===== src/rtl/systolic_pkg.sv =====
// Shared types and helpers for the systolic array feeder: FSM state encoding,
// flush length and lane slicing.
package systolic_pkg;

   typedef enum logic [1:0] {
      IDLE  = 2'd0,
      FEED  = 2'd1,
      FLUSH = 2'd2,
      DONE  = 2'd3
   } state_e;

   // Cycles for the last operand pair to reach PE(N-1,N-1) after it leaves the feeder.
   function automatic int flush_cycles(input int array_size);
      return 2 * (array_size - 1) + 1;
   endfunction

   function automatic int lane_lsb(input int lane, input int data_width);
      return lane * data_width;
   endfunction

   localparam int DEFAULT_ARRAY_SIZE = 4;
   localparam int FLUSH_CYCLES       = flush_cycles(DEFAULT_ARRAY_SIZE);

endpackage


===== src/rtl/skew_delay_line.sv =====
// Fixed-depth shift register used to delay one operand lane by DEPTH cycles.
module skew_delay_line #(
   parameter int DATA_WIDTH = 8,
   parameter int DEPTH      = 1
) (
   input  logic                  clk,
   input  logic                  rst,
   input  logic [DATA_WIDTH-1:0] din_i,
   output logic [DATA_WIDTH-1:0] dout_o
);

   logic [DATA_WIDTH-1:0] stage_q [DEPTH];

   // NOTE: every stage is reset, so an aborted job leaves no stale operands in flight.
   always_ff @(posedge clk or posedge rst) begin
      if (rst) begin
         for (int k = 0; k < DEPTH; k++) stage_q[k] <= '0;
      end else begin
         // NOTE: non-blocking assignments make each stage take its neighbour's old value.
         stage_q[0] <= din_i;
         for (int k = 1; k < DEPTH; k++) stage_q[k] <= stage_q[k-1];
      end
   end

   assign dout_o = stage_q[DEPTH-1];

endmodule


===== src/rtl/systolic_feeder.sv =====
// Transmit side of the PE grid interface: accepts A-column/B-row beats, skews
// lane i by i cycles and holds set_reg until the far-corner PE has its last pair.
module systolic_feeder
   import systolic_pkg::*;
#(
   parameter int DATA_WIDTH = 8,
   parameter int ARRAY_SIZE = 4,
   parameter int K_MAX      = 16
) (
   input  logic                             clk,
   input  logic                             rst,
   input  logic                             start,
   input  logic [$clog2(K_MAX+1)-1:0]       k_len,
   input  logic                             in_valid,
   output logic                             in_ready,
   input  logic [ARRAY_SIZE*DATA_WIDTH-1:0] a_vec,
   input  logic [ARRAY_SIZE*DATA_WIDTH-1:0] b_vec,
   output logic [ARRAY_SIZE*DATA_WIDTH-1:0] left_out,
   output logic [ARRAY_SIZE*DATA_WIDTH-1:0] top_out,
   output logic                             set_reg,
   output logic                             busy,
   output logic                             done
);

   localparam int KW      = $clog2(K_MAX+1);
   localparam int FW      = $clog2(2*ARRAY_SIZE);
   localparam int FLUSH_N = flush_cycles(ARRAY_SIZE);

   state_e          state_q, state_d;
   logic [KW-1:0]   k_len_q, k_len_d;
   logic [KW-1:0]   beat_q, beat_d;
   logic [FW-1:0]   flush_q, flush_d;
   logic            set_reg_q, set_reg_d;
   logic            accept;

   assign accept = (state_q == FEED) && in_valid;

   always_comb begin
      // NOTE: defaults first so no path through the case leaves a signal unassigned (no latches).
      state_d = state_q;
      k_len_d = k_len_q;
      beat_d  = beat_q;
      flush_d = flush_q;
      unique case (state_q)
         IDLE: begin
            if (start) begin
               if (k_len != '0) begin
                  k_len_d = k_len;
                  beat_d  = '0;
                  state_d = FEED;
               end else begin
                  state_d = DONE;
               end
            end
         end
         FEED: begin
            if (accept) begin
               beat_d = beat_q + 1'b1;
               if (KW'(beat_q + 1'b1) == k_len_q) begin
                  flush_d = '0;
                  state_d = FLUSH;
               end
            end
         end
         FLUSH: begin
            if (flush_q == FW'(FLUSH_N - 1)) state_d = DONE;
            else                             flush_d = flush_q + 1'b1;
         end
         DONE:    state_d = IDLE;
         default: state_d = IDLE;
      endcase
      // Held across bubbles; drops only once the flush window has fully elapsed.
      set_reg_d = accept || (set_reg_q && (state_d == FEED || state_d == FLUSH));
   end

   always_ff @(posedge clk or posedge rst) begin
      if (rst) begin
         state_q   <= IDLE;
         k_len_q   <= '0;
         beat_q    <= '0;
         flush_q   <= '0;
         set_reg_q <= 1'b0;
      end else begin
         state_q   <= state_d;
         k_len_q   <= k_len_d;
         beat_q    <= beat_d;
         flush_q   <= flush_d;
         set_reg_q <= set_reg_d;
      end
   end

   assign in_ready = (state_q == FEED);
   assign busy     = (state_q == FEED) || (state_q == FLUSH);
   assign done     = (state_q == DONE);
   assign set_reg  = set_reg_q;

   for (genvar i = 0; i < ARRAY_SIZE; i++) begin : g_lane
      logic [DATA_WIDTH-1:0] a_in, b_in;
      assign a_in = accept ? a_vec[lane_lsb(i, DATA_WIDTH) +: DATA_WIDTH] : '0;
      assign b_in = accept ? b_vec[lane_lsb(i, DATA_WIDTH) +: DATA_WIDTH] : '0;

      skew_delay_line #(.DATA_WIDTH(DATA_WIDTH), .DEPTH(i + 1)) u_skew_a (
         .clk    (clk),
         .rst    (rst),
         .din_i  (a_in),
         .dout_o (left_out[lane_lsb(i, DATA_WIDTH) +: DATA_WIDTH])
      );

      skew_delay_line #(.DATA_WIDTH(DATA_WIDTH), .DEPTH(i + 1)) u_skew_b (
         .clk    (clk),
         .rst    (rst),
         .din_i  (b_in),
         .dout_o (top_out[lane_lsb(i, DATA_WIDTH) +: DATA_WIDTH])
      );
   end

endmodule


===== config.mk =====
export PLATFORM = ihp-sg13g2
export DESIGN_NAME = systolic_feeder
export DESIGN_NICKNAME = d
export VERILOG_FILES = /design/src/rtl/systolic_pkg.sv /design/src/rtl/skew_delay_line.sv /design/src/rtl/systolic_feeder.sv
export SDC_FILE = /design/constraint.sdc
export NUM_CORES = 1
export LEC_CHECK = 0
export ABC_AREA = 1
export BUFFER_PORTS_ARGS = -buffer_cell sg13g2_buf_2
export CORE_MARGIN = 35
export CORE_UTILIZATION = 45
export CTS_BUF_LIST = sg13g2_buf_4 sg13g2_buf_8
export DETAILED_ROUTE_END_ITERATION = 8
export PLACE_DENSITY = 0.8
export SLEW_MARGIN = 20
export SYNTH_ARGS = -nofsm -noshare
export SYNTH_HDL_FRONTEND = slang
export SYNTH_SLANG_ARGS = --single-unit

===== constraint.sdc =====
create_clock -name clk -period 9.4 [get_ports clk]
set_input_delay 1.41 -clock clk [delete_from_list [all_inputs] [get_ports clk]]
set_output_delay 1.41 -clock clk [all_outputs]
set_load 0.01 [all_outputs]

Yosys cells after proc, flatten, opt, wreduce, memory -nomap -nowiden
Index checks and enable logic that the tools add are counted.

Bits in registers: 176. Input port bits: 73. Output and inout port bits: 68. Word-level logic and storage cells: 73.

$add $sub $neg: 2. Eq/ne operators: 12. Multiplexer cells: 22. Reductions and logical operators: 12.

Operators with widths (number): 8-bit two-way mux (8); 5-bit two-way mux (3); 2-bit two-way mux (5); 5-bit one-hot mux with 2 select lines (1); 3-bit two-way mux (3); 2-bit one-hot mux with 4 select lines (1); 4-bit AND reduction (2); 2-bit equality test (second input constant) (3); 2-bit inequality test (second input constant) (3); 3-bit one-hot mux with 2 select lines (1); 5-bit by 1-bit adder with 5-bit output (second input constant) (1); 5-bit equality test (1); 5-bit nonzero test (1); 2-bit by 1-bit equality test with 1-bit output (second input constant) (2); 2-bit by 1-bit inequality test with 1-bit output (second input constant) (2); 2-bit nonzero test (2); 3-bit by 1-bit adder with 3-bit output (second input constant) (1); 3-bit equality test (second input constant) (1); 1-bit logical OR (3); 3-bit AND reduction (1); 1-bit logical AND (2); 2-bit logical NOT (1).

Logic depth before layout (Yosys ltp)
Gate-level depths: netlist (run 1).

Depth after elaboration: 9. Mapped depth: 14. Mapped depth without buffers: 14.

Modules after synthesis
Synthesis (run 1) repeated with hierarchy kept, for this count alone.

Cell total of the unflattened synthesis: 414. Area total of the unflattened synthesis: 10588.8 µm².

Modules (own cells, without submodules): skew_delay_line at g_lane[3].u_skew_a ... (times used 2, cells each 41, area an instance 1633.0 µm², sequential area each 1567.6 µm²); skew_delay_line at g_lane[2].u_skew_a ... (times used 2, cells each 33, area an instance 1241.0 µm², sequential area each 1175.7 µm²); systolic_feeder (times used 1, cells each 198, area an instance 2344.2 µm², sequential area each 783.8 µm²); skew_delay_line at g_lane[1].u_skew_a ... (times used 2, cells each 25, area an instance 849.1 µm², sequential area each 783.8 µm²); skew_delay_line at g_lane[0].u_skew_a ... (times used 2, cells each 9, area an instance 399.2 µm², sequential area each 391.9 µm²).

Worst setup path after synthesis (run 1)
No wires, ideal clock.

Path kind: in2reg. Start: input k_len[0]. End: register set_reg_q, in the netlist set_reg. Library setup time: 0.121 ns. Arrival: 2.041 ns. Data required time: 9.279 ns. Slack: 7.238 ns. Stages on the path: 9. Buffers on the path: 1. Cell sequence: nor3_1 nand3_1 o21ai_1 nand2b_2 nand3_1 buf_4 nand2_2 nand2_2 nand2_1.

Word-level cells in the longest chain between the ends: 8. Elaborated cells on any way between the ends: 9. Those cells by class: 2 x eq/ne; 3 x mux; 4 x reduce/logical.

Ends and longest elaborated chain: from (decl) (RTL line systolic_feeder.sv:13) `input logic [$clog2(K_MAX+1)-1:0] k_len,`; 5-bit nonzero test (*) (RTL line systolic_feeder.sv:47) `if (k_len != '0) begin`; 2-bit two-way mux (*) (RTL line systolic_feeder.sv:47); 2-bit two-way mux (*) (RTL line systolic_feeder.sv:46) `if (start) begin`; 2-bit one-hot mux with 4 select lines (*) (RTL line systolic_feeder.sv:44) `unique case (state_q)`; named net state_d[1] (RTL line systolic_feeder.sv:29) `state_e state_q, state_d;`; 2-bit by 1-bit equality test with 1-bit output / 2-bit equality test (equally long branches) (RTL line systolic_feeder.sv:73) `set_reg_d = accept || (set_reg_q && (state_d == FEED || state_d == FLUSH));`; 1-bit logical OR (*) (RTL line systolic_feeder.sv:73); 1-bit logical AND (*) (RTL line systolic_feeder.sv:73); 1-bit logical OR (*) (RTL line systolic_feeder.sv:73); named net set_reg_d (RTL line systolic_feeder.sv:33) `logic set_reg_q, set_reg_d;`; to (signal assigned) (RTL line systolic_feeder.sv:88) `set_reg_q <= set_reg_d;`; to (decl) (RTL line systolic_feeder.sv:33).

Mark *: on every way through the listed nets, which the timed path passes. The rest lies on a longest branch. A chain may end at the register's enable or synchronous reset.

==> results of run 1 <==
power by group:
part / switching, mW / internal, mW
logic: 0.106 / 0.0781
clock network: 0.210 / 0.386
registers: 0.0306 / 1.21
total: 0.347 / 1.67
cell families (layout without fill, tap and decap cells):
group                     Yosys count  in the layout  synth area share (%)
DFF                               176            176                 82.23
AOI/OAI and AO/OA                  13             13                 1.125
and+or+nand+nor                   127            127                 10.71
buffers and inverters              76            260                 5.001
muxes                               3              3                0.5191
xor gates and xnor gates            3              3                0.4153
metal layers:
layer   up-vias  share of wire [%]  wire (µm)
Metal3       21                 38       6827
Metal2     1354                 61      10980
Metal4        0               0.90        161
Metal5        -                  0          0
Metal1     1692                  -          -
layout make-up:
class                      count  area share, %
inverter                      19         0.8055
clock inverter                16         0.6783
sequential                   176          67.16
multi-input combinational    146          10.43
clock buffer                  49          9.002
timing repair buffer         176          11.93
worst reg2reg max path, stage delays in order (launching register included):
cell,delay [ns]
dfrbpq_1,0.25
nand2_2,0.11
nor2_2,0.08
nand2_2,0.08
nand2_1,0.07
nand3_1,0.10
nand2_2,0.06
nand3_1,0.08
nand2_1,0.07
nand3_1,0.25
nand2_2,0.08
nand2_2,0.05
nand2_1,0.03
placed cells by master (no fill, tap or decap):
cell      count
dfrbpq_1    176
buf_2       140
nor2b_1      65
buf_8        49
buf_1        36
inv_1        35
nand2_1      30
o21ai_1      12
nand3_1      10
nand2_2       9
nor2_2        3
nand2b_1      3
nor3_1        3
mux2_1        3
xor2_1        2
nor2_1        2
xnor2_1       1
nand2b_2      1
a21oi_1       1
nand4_1       1
per-stage QoR:
stage	std cells	worst slack [ns]	hold slack [ns]	total power [mW]
2_1_floorplan	398	4.792	0.1836	1.362
3_3_place_gp	517	6.525	0.1837	1.425
3_5_place_dp	517	6.466	0.1842	1.436
4_1_cts	582	6.740	0.1781	2.039
5_1_grt	582	6.639	0.1806	2.096
6_report	582	6.779	0.1894	2.020
worst min path at each step:
stage | slack [ns] | endpoint
2_1_floorplan | 0.18 | g_lane[1].u_skew_a.dout_o[0]$_DFF_PP0_
3_3_place_gp | 0.18 | g_lane[3].u_skew_a.stage_q[22]$_DFF_PP0_
3_5_place_dp | 0.18 | g_lane[3].u_skew_a.stage_q[20]$_DFF_PP0_
4_1_cts | 0.18 | g_lane[2].u_skew_a.stage_q[14]$_DFF_PP0_
5_1_grt | 0.18 | g_lane[2].u_skew_a.stage_q[14]$_DFF_PP0_
6_report | 0.19 | g_lane[2].u_skew_a.dout_o[7]$_DFF_PP0_
==> impl_metrics.toml, run 1 <==
[run_status]
status = "finished, violations left"
violations = "max-fanout violations"

[setup_path]
crit_start = "rst"
cp_num_buf_inv = 7
crit_path_end = "g_lane[3].u_skew_b.stage_q[24]$_DFF_PP0_"
critPathSlowestCell = "buf_1"
crit-reg2reg-launch = "beat_q[0]$_DFFE_PP0P_"
path_class = "input port to asynchronous set/reset pin"
cp-start-kind = "input port"
r2r_end = "set_reg$_DFF_PP0_"
worst_ep_arrival_time_ns = 2.73
required_ns = 9.51
endpoint_kind = "asynchronous set/reset pin"
max_stage_delay_ns = 0.26
crit_family = "buffers and inverters"
ff2ff_setup_slack_ns = 7.96
reg2regPathDepth = 12
crit_path_frequent_cell = "buf_1"
worstPathCellList = "buf_2 -> inv_1 -> buf_1 -> buf_1 -> buf_1 -> buf_1 -> buf_1"
cp.depth = 7
crit_path_max_fanout = 8

[final_layout]
drive_above_1_share_pct = 34.71
nFillCells = 1096
reg.largest.list = "g_lane.u_skew_a.stage_q x48, g_lane.u_skew_b.stage_q x48"
diodes = 0
regArea_um2 = 8622
final_nets = 641
multiInputGateArea_um2 = 1339
area_growth_pct = 22.44
stdcell_area_um2 = 12840
utilization_pct = 57.24

[place]
placed_area_um2 = 11600
portBuffers = 140
routabilityCongestion = 0.5455
dpl.hpwl_mm = 13.85

[logic_synthesis]
syn_avg_cell_area_um2 = 26.35
synth_cell_types = 19
yosysMostFrequentCell = "dfrbpq_1"
synthTopCellsByCount = "176 x dfrbpq_1, 65 x nor2b_1, 56 x buf_1"
yosysSeqAreaShare_pct = 82.23
yosys.area.top_type_share_pct = 82.23
ys_seq_elements = 176
syn_area_um2 = 10490
synthTopCellsByArea = "dfrbpq_1 82%, nor2b_1 5.6%, buf_1 3.9%, nand2_1 2.1%, o21ai_1 1.0%"
yosys.area.top_type = "dfrbpq_1"
yosysWarnings = 1
synth_ff_type = "dfrbpq_1"
synth_nets = 471
syn_inst = 398

[die]
start_util_pct = 46.74
io-pin-count = 141
rows = 39
floorplan.die_area_um2 = 49570
die_y_um = 222.6
core_um2 = 22430
die_w_um = 222.6
num_tap_cells = 0

[grt]
gr-total-overflow = 0
grt_pass1_vias = 3209
grt_pass1_wl_mm = 25.50
metal3_usage_pct = 6.654
grt_max_degree = 17
use_metal2_pct = 13.29
use_metal4_pct = 0
antenna_found_initial = 0
grt.total_usage_pct = 4.809
top_usage_layer = "Metal2"

[sta]
setup_viol = 0
drv_fanout = 1
skew_ns = 0.006181
tightest_slew_ns = 0.2672
slew_violations = 0
fin_crit_ns = 2.621
rsz0062_at_grt = "false"
fin_tns_setup_ns = 0
fin_crit_sh_pct = 27.89
max_freq_ghz = 0.3815
hold_violations = 0
slew_headroom_pct = 89.34

[clocking]
ctsHoldBuffers = 0
clockBufferDepth = 3
cts_buffers = 49
cts_tree = "done"
clkLatencyLatePin_ns = 0.30
cts_sinks = 176
ctsResizeCount = 0
clock-root-buffer = "buf_8"
cts-htree-levels = 5
postCtsSetupBuffers = 0
clk_pin_slew_ns = 0.03

[drt]
viasPerCell = 5.270
ant_nets = 0
vias = 3067
routed_wl_mm = 17.97
firstDrtPassIters = 4
route.detailed.drc = 0
drt-initial-drc-count = 95
wire_per_inst_um = 30.87

[pwr]
ir_drop_mv = 0.9861
power.leakage_nw = 701.1
power.density_nw_per_um2 = 157.3

[min_path]
holdCritPathClass = "register to register"
min_from = "g_lane[2].u_skew_a.stage_q[15]$_DFF_PP0_"
hold_path_depth = 0

[flow_run]
maxCapViolCount = 0
(Power assumes the default switching activity.)
==> run 2, diff against run 1 <==
--- a/config.mk
+++ b/config.mk
@@ -11,7 +11,7 @@
 export CORE_UTILIZATION = 45
 export CTS_BUF_LIST = sg13g2_buf_4 sg13g2_buf_8
 export DETAILED_ROUTE_END_ITERATION = 8
-export PLACE_DENSITY = 0.8
+export PLACE_DENSITY = 0.83
 export SLEW_MARGIN = 20
 export SYNTH_ARGS = -nofsm -noshare
 export SYNTH_HDL_FRONTEND = slang
==> constraint.sdc (replaced) <==
create_clock -name clk -period 2.25 [get_ports clk]
set_input_delay 0.3375 -clock clk [delete_from_list [all_inputs] [get_ports clk]]
set_output_delay 0.3375 -clock clk [all_outputs]
set_load 0.01 [all_outputs]
==> run 2 against run 1 <==
The run still ends with max-fanout violations unresolved. Total power increased to 4.2 times the previous value. First-iteration DRC count increased by 31%. Largest power group unchanged. Critical endpoint is now flush_q[0]$_DFFE_PP0P_. Count of clock-buffer cells in the layout unchanged.
==> impl_metrics.toml, run 2 (same netlist as run 1, synthesis figures left out) <==
[place]
post-place-ws_ns = 0.8182
placed_area_um2 = 11630
routabilityCongestion = 0.5651
portBuffers = 140
dpl.hpwl_mm = 14.15

[final_layout]
nFillCells = 1089
area_growth_pct = 22.76
diodes = 0
drive_above_1_share_pct = 35.04
stdcell_area_um2 = 12870
final_nets = 644
reg.largest.list = "g_lane.u_skew_a.stage_q x48, g_lane.u_skew_b.stage_q x48"
mostFrequentLayoutCell = "dfrbpq_1"
utilization_pct = 57.38
layout_common_cells = "176 x dfrbpq_1, 141 x buf_2, 65 x nor2b_1, 49 x buf_8, 37 x buf_1"

[die]
num_tap_cells = 0
die_w_um = 222.6
floorplan.die_area_um2 = 49570
rows = 39
start_util_pct = 46.74
io-pin-count = 141
core_um2 = 22430
die_y_um = 222.6

[setup_path]
worstPathCellList = "nand2_2 -> nor2_2 -> nand3_1 -> nand2_1 -> nand2_2 -> nand2_2 -> nand3_1 -> nand2b_2 -> nand3_1 -> o21ai_1"
max_stage_delay_ns = 0.25
cp_num_buf_inv = 0
required_ns = 2.40
worst_ep_arrival_time_ns = 1.62
critPathSlowestCell = "nand3_1"
path_class = "register to register"
cp-start-kind = "register"
endpoint_kind = "register"
crit_family = "simple AND/OR/NAND/NOR gates"
crit_path_max_fanout = 7

[clocking]
clk_pin_slew_ns = 0.03
clkLatencyLatePin_ns = 0.31
ctsHoldBuffers = 0
clockBufferDepth = 3
cts-htree-levels = 5
cts_sinks = 176
cts_tree = "done"
clock-root-buffer = "buf_8"
postCtsSetupBuffers = 0
ctsResizeCount = 0
cts_buffers = 49

[grt]
antenna_found_initial = 0
grt_max_degree = 17
gr-total-overflow = 0
grt_pass1_vias = 3394
grt_pass1_wl_mm = 26.47
grt.total_usage_pct = 5.022

[drt]
drt-metal2-wl_mm = 10.94
routed.top_layer = "Metal5"
ant_nets = 0
firstDrtPassIters = 4
viasPerCell = 5.335
route.detailed.drc = 0
vias = 3121
wl_metal3_mm = 7.305
drt-initial-drc-count = 124
wl_metal4_um = 233
wire_per_inst_um = 31.60
routed_wl_mm = 18.48

[sta]
drv_fanout = 1
hold_violations = 0
slew_violations = 0
fin_crit_sh_pct = 65.17
max_freq_ghz = 0.6819
tightest_slew_ns = 0.2788
whs_ns = 0.1783
fin_tns_setup_ns = 0
setup_viol = 0
slew_headroom_pct = 88.88
rsz0062_at_grt = "false"
skew_ns = 0.01418
finalWorstSetupSlack_ns = 0.7836
fin_crit_ns = 1.466

[run_status]
violations = "max-fanout violations"
status = "finished, violations left"

[pwr]
ir_drop_mv = 5.849
power.leakage_nw = 700.6
power.density_nw_per_um2 = 656.8

[flow_run]
maxCapViolCount = 0

[min_path]
holdCritPathClass = "input port to register"
run 2: where the power goes:
part           switching (mW)  internal, mW
clock network           0.883          1.61
logic                   0.450         0.331
registers               0.128          5.05
total                    1.46          6.99
run 2: path summary, 6_finish.rpt:
check | depth (start not counted) | slack [ns] | start | end
min reg2reg | 0 | 0.18 | g_lane[2].u_skew_a.stage_q[19]$_DFF_PP0_ | g_lane[2].u_skew_a.stage_q[11]$_DFF_PP0_
max reg2reg | 10 | 0.78 | beat_q[0]$_DFFE_PP0P_ | flush_q[0]$_DFFE_PP0P_
max | 10 | 0.78 | beat_q[0]$_DFFE_PP0P_ | flush_q[0]$_DFFE_PP0P_
min | 2 | 0.18 | a_vec[24] | g_lane[3].u_skew_a.stage_q[24]$_DFF_PP0_
min in group asynchronous | 3 | 0.44 | rst | g_lane[2].u_skew_b.stage_q[20]$_DFF_PP0_
max in group asynchronous | 5 | 1.23 | rst | g_lane[3].u_skew_b.stage_q[29]$_DFF_PP0_
run 2: cell type report:
| cell class | instances | area (µm²) | share of cell area [%] |
|---|---|---|---|
| sequential | 176 | 8622 | 66.99 |
| clock buffer | 49 | 1156 | 8.979 |
| clock inverter | 16 | 87.09 | 0.6766 |
| multi-input combinational | 146 | 1339 | 10.40 |
| timing repair buffer | 179 | 1562 | 12.14 |
| inverter | 19 | 105.2 | 0.8176 |
run 2: per-layer routing:
metal	up-vias	GRT usage [%]
Metal2	1385	13.29
Metal4	2	0.09710
Metal3	30	7.340
Metal5	-	0
Metal1	1704	-
run 2: through the flow:
step,instances,power (mW)
final,585,8.454
after global routing,585,8.763
after global placement,520,5.957
after floorplan,398,5.665
after CTS,585,8.520
after detailed placement,520,6.004
==> run 3, diff against run 2 <==
--- a/config.mk
+++ b/config.mk
@@ -11,7 +11,7 @@
 export CORE_UTILIZATION = 45
 export CTS_BUF_LIST = sg13g2_buf_4 sg13g2_buf_8
 export DETAILED_ROUTE_END_ITERATION = 8
-export PLACE_DENSITY = 0.83
+export PLACE_DENSITY = 0.8
 export SLEW_MARGIN = 20
 export SYNTH_ARGS = -nofsm -noshare
 export SYNTH_HDL_FRONTEND = slang
==> constraint.sdc (replaced) <==
create_clock -name clk -period 1.35 [get_ports clk]
set_input_delay 0.2025 -clock clk [delete_from_list [all_inputs] [get_ports clk]]
set_output_delay 0.2025 -clock clk [all_outputs]
set_load 0.01 [all_outputs]
==> run 3 against run 2 <==
The run still ends with max-fanout violations unresolved. Cell count grew 1.5%. Maximum frequency grew 13%. Utilization grew 0.49 points. Combinational power grew 73%. Via count grew 1.6%. Sequential share of layout area shrank 0.54 points. Clock power grew 66%. Clock skew shrank 0.010 ns. Worst hold slack lost 0.12 ns. Count of clock-buffer cells in the layout is the same. Register-to-register slack lost 0.73 ns. Largest power group unchanged.
==> impl_metrics.toml, run 3 (same netlist as run 1, synthesis figures left out) <==
[place]
routabilityCongestion = 0.5559
dpl.hpwl_mm = 13.99
post-place-ws_ns = 0.009098
portBuffers = 140

[grt]
grt.total_usage_pct = 4.911
antenna_found_initial = 0
grt_pass1_wl_mm = 26.04
grt_max_degree = 17
grt_pass1_vias = 3330
gr-total-overflow = 0

[sta]
skew_ns = 0.003890
slew_violations = 0
tightest_slew_ns = 0.2425
fin_crit_sh_pct = 96.13
fin_crit_ns = 1.298
drv_fanout = 1
setup_viol = 0
hold_violations = 0
finalWorstSetupSlack_ns = 0.05221
rsz0062_at_grt = "true"
slew_headroom_pct = 90.33
max_freq_ghz = 0.7705

[die]
num_tap_cells = 0
die_w_um = 222.6
io-pin-count = 141
die_y_um = 222.6
core_um2 = 22430
rows = 39
floorplan.die_area_um2 = 49570
start_util_pct = 46.74

[drt]
vias = 3170
routed_wl_mm = 18.20
viasPerCell = 5.337
route.detailed.drc = 0
firstDrtPassIters = 4
wire_per_inst_um = 30.63
drt-initial-drc-count = 116
ant_nets = 0

[flow_run]
maxCapViolCount = 0

[setup_path]
required_ns = 1.51
reg2regPathDepth = 10
critPathSlowestCell = "dfrbpq_2"
endpoint_kind = "register"
max_stage_delay_ns = 0.21
crit_path_max_fanout = 7
worst_ep_arrival_time_ns = 1.46
cp_num_buf_inv = 2
cp-start-kind = "register"
worstPathCellList = "buf_1 -> xor2_1 -> nor2b_1 -> nand2_1 -> nor2_2 -> nand3_1 -> nand2_1 -> nand3_1 -> buf_2 -> o21ai_1"
crit-reg2reg-launch = "beat_q[0]$_DFFE_PP0P_"
cp.depth = 10
r2r_end = "flush_q[1]$_DFFE_PP0P_"
crit_family = "simple AND/OR/NAND/NOR gates"
ff2ff_setup_slack_ns = 0.05
path_class = "register to register"

[pwr]
power.density_nw_per_um2 = 1087
power.leakage_nw = 696.1
power.total_mw = 14.12
ir_drop_mv = 4.510

[clocking]
cts-htree-levels = 5
clock-root-buffer = "buf_8"
cts_sinks = 176
clk_pin_slew_ns = 0.03
clkLatencyLatePin_ns = 0.30
cts_buffers = 49
cts_tree = "done"
clockBufferDepth = 3
ctsHoldBuffers = 0

[final_layout]
drive_above_1_share_pct = 36.03
nFillCells = 1078
reg.largest.list = "g_lane.u_skew_a.stage_q x48, g_lane.u_skew_b.stage_q x48"
mostFrequentLayoutCell = "dfrbpq_1"
final_nets = 653
layout_common_cells = "174 x dfrbpq_1, 146 x buf_2, 65 x nor2b_1, 51 x buf_8, 40 x buf_1"
diodes = 0
area_growth_pct = 23.81

[min_path]
holdCritPathClass = "input port to register"
holdPathEnd = "g_lane[0].u_skew_a.dout_o[1]$_DFF_PP0_"
min_from = "a_vec[1]"
hold_path_depth = 2

[run_status]
violations = "max-fanout violations"
status = "finished, violations left"
run 3: power breakdown:
part	switching [mW]	internal (mW)
logic	0.774	0.578
registers	0.207	8.42
clock network	1.45	2.69
total	2.43	11.7
run 3: how the worst max path moves through the flow:
stage / from / end
after floorplan: rst / beat_q[0]$_DFFE_PP0P_
after global placement: beat_q[0]$_DFFE_PP0P_ / set_reg$_DFF_PP0_
after detailed placement: beat_q[0]$_DFFE_PP0P_ / flush_q[2]$_DFFE_PP0P_
after CTS: beat_q[1]$_DFFE_PP0P_ / flush_q[1]$_DFFE_PP0P_
after global routing: beat_q[0]$_DFFE_PP0P_ / flush_q[1]$_DFFE_PP0P_
final: beat_q[0]$_DFFE_PP0P_ / flush_q[1]$_DFFE_PP0P_
run 3: what timing repair did:
action | 4_1_cts | 5_1_grt
setup buffers | 0 | 5
pin swaps | 1 | 9
endpoints found under the setup margin | 2 | 4
resized for setup | 1 | 3
run 3: metrics by stage:
stage                     utilization, %  TNS [ns]  instance area, µm²  hold slack, ns  cells
after global routing               57.87  -0.06444               12980         0.01862    594
after global placement             52.13         0               11690          0.1841    524
after detailed placement           52.13         0               11690          0.1842    524
final                              57.87         0               12980         0.05454    594
after CTS                          57.68         0               12940         0.03429    589
after floorplan                        -         0               10490          0.1836    398
run 3: cell type report:
type | instances | area [µm²] | share of cell area (%)
Multi-Input combinational cell | 146 | 1343 | 10.34
Timing Repair Buffer | 188 | 1662 | 12.80
Clock buffer | 49 | 1156 | 8.903
Sequential cell | 176 | 8626 | 66.44
Inverter | 19 | 108.9 | 0.8386
Clock inverter | 16 | 87.09 | 0.6709
run 3: routing by layer:
layer	global-route usage (%)	vias to the layer above	wire length (µm)
Metal4	0	0	149
Metal5	0	-	0
Metal1	-	1719	-
Metal2	12.91	1421	10530
Metal3	7.319	30	7518
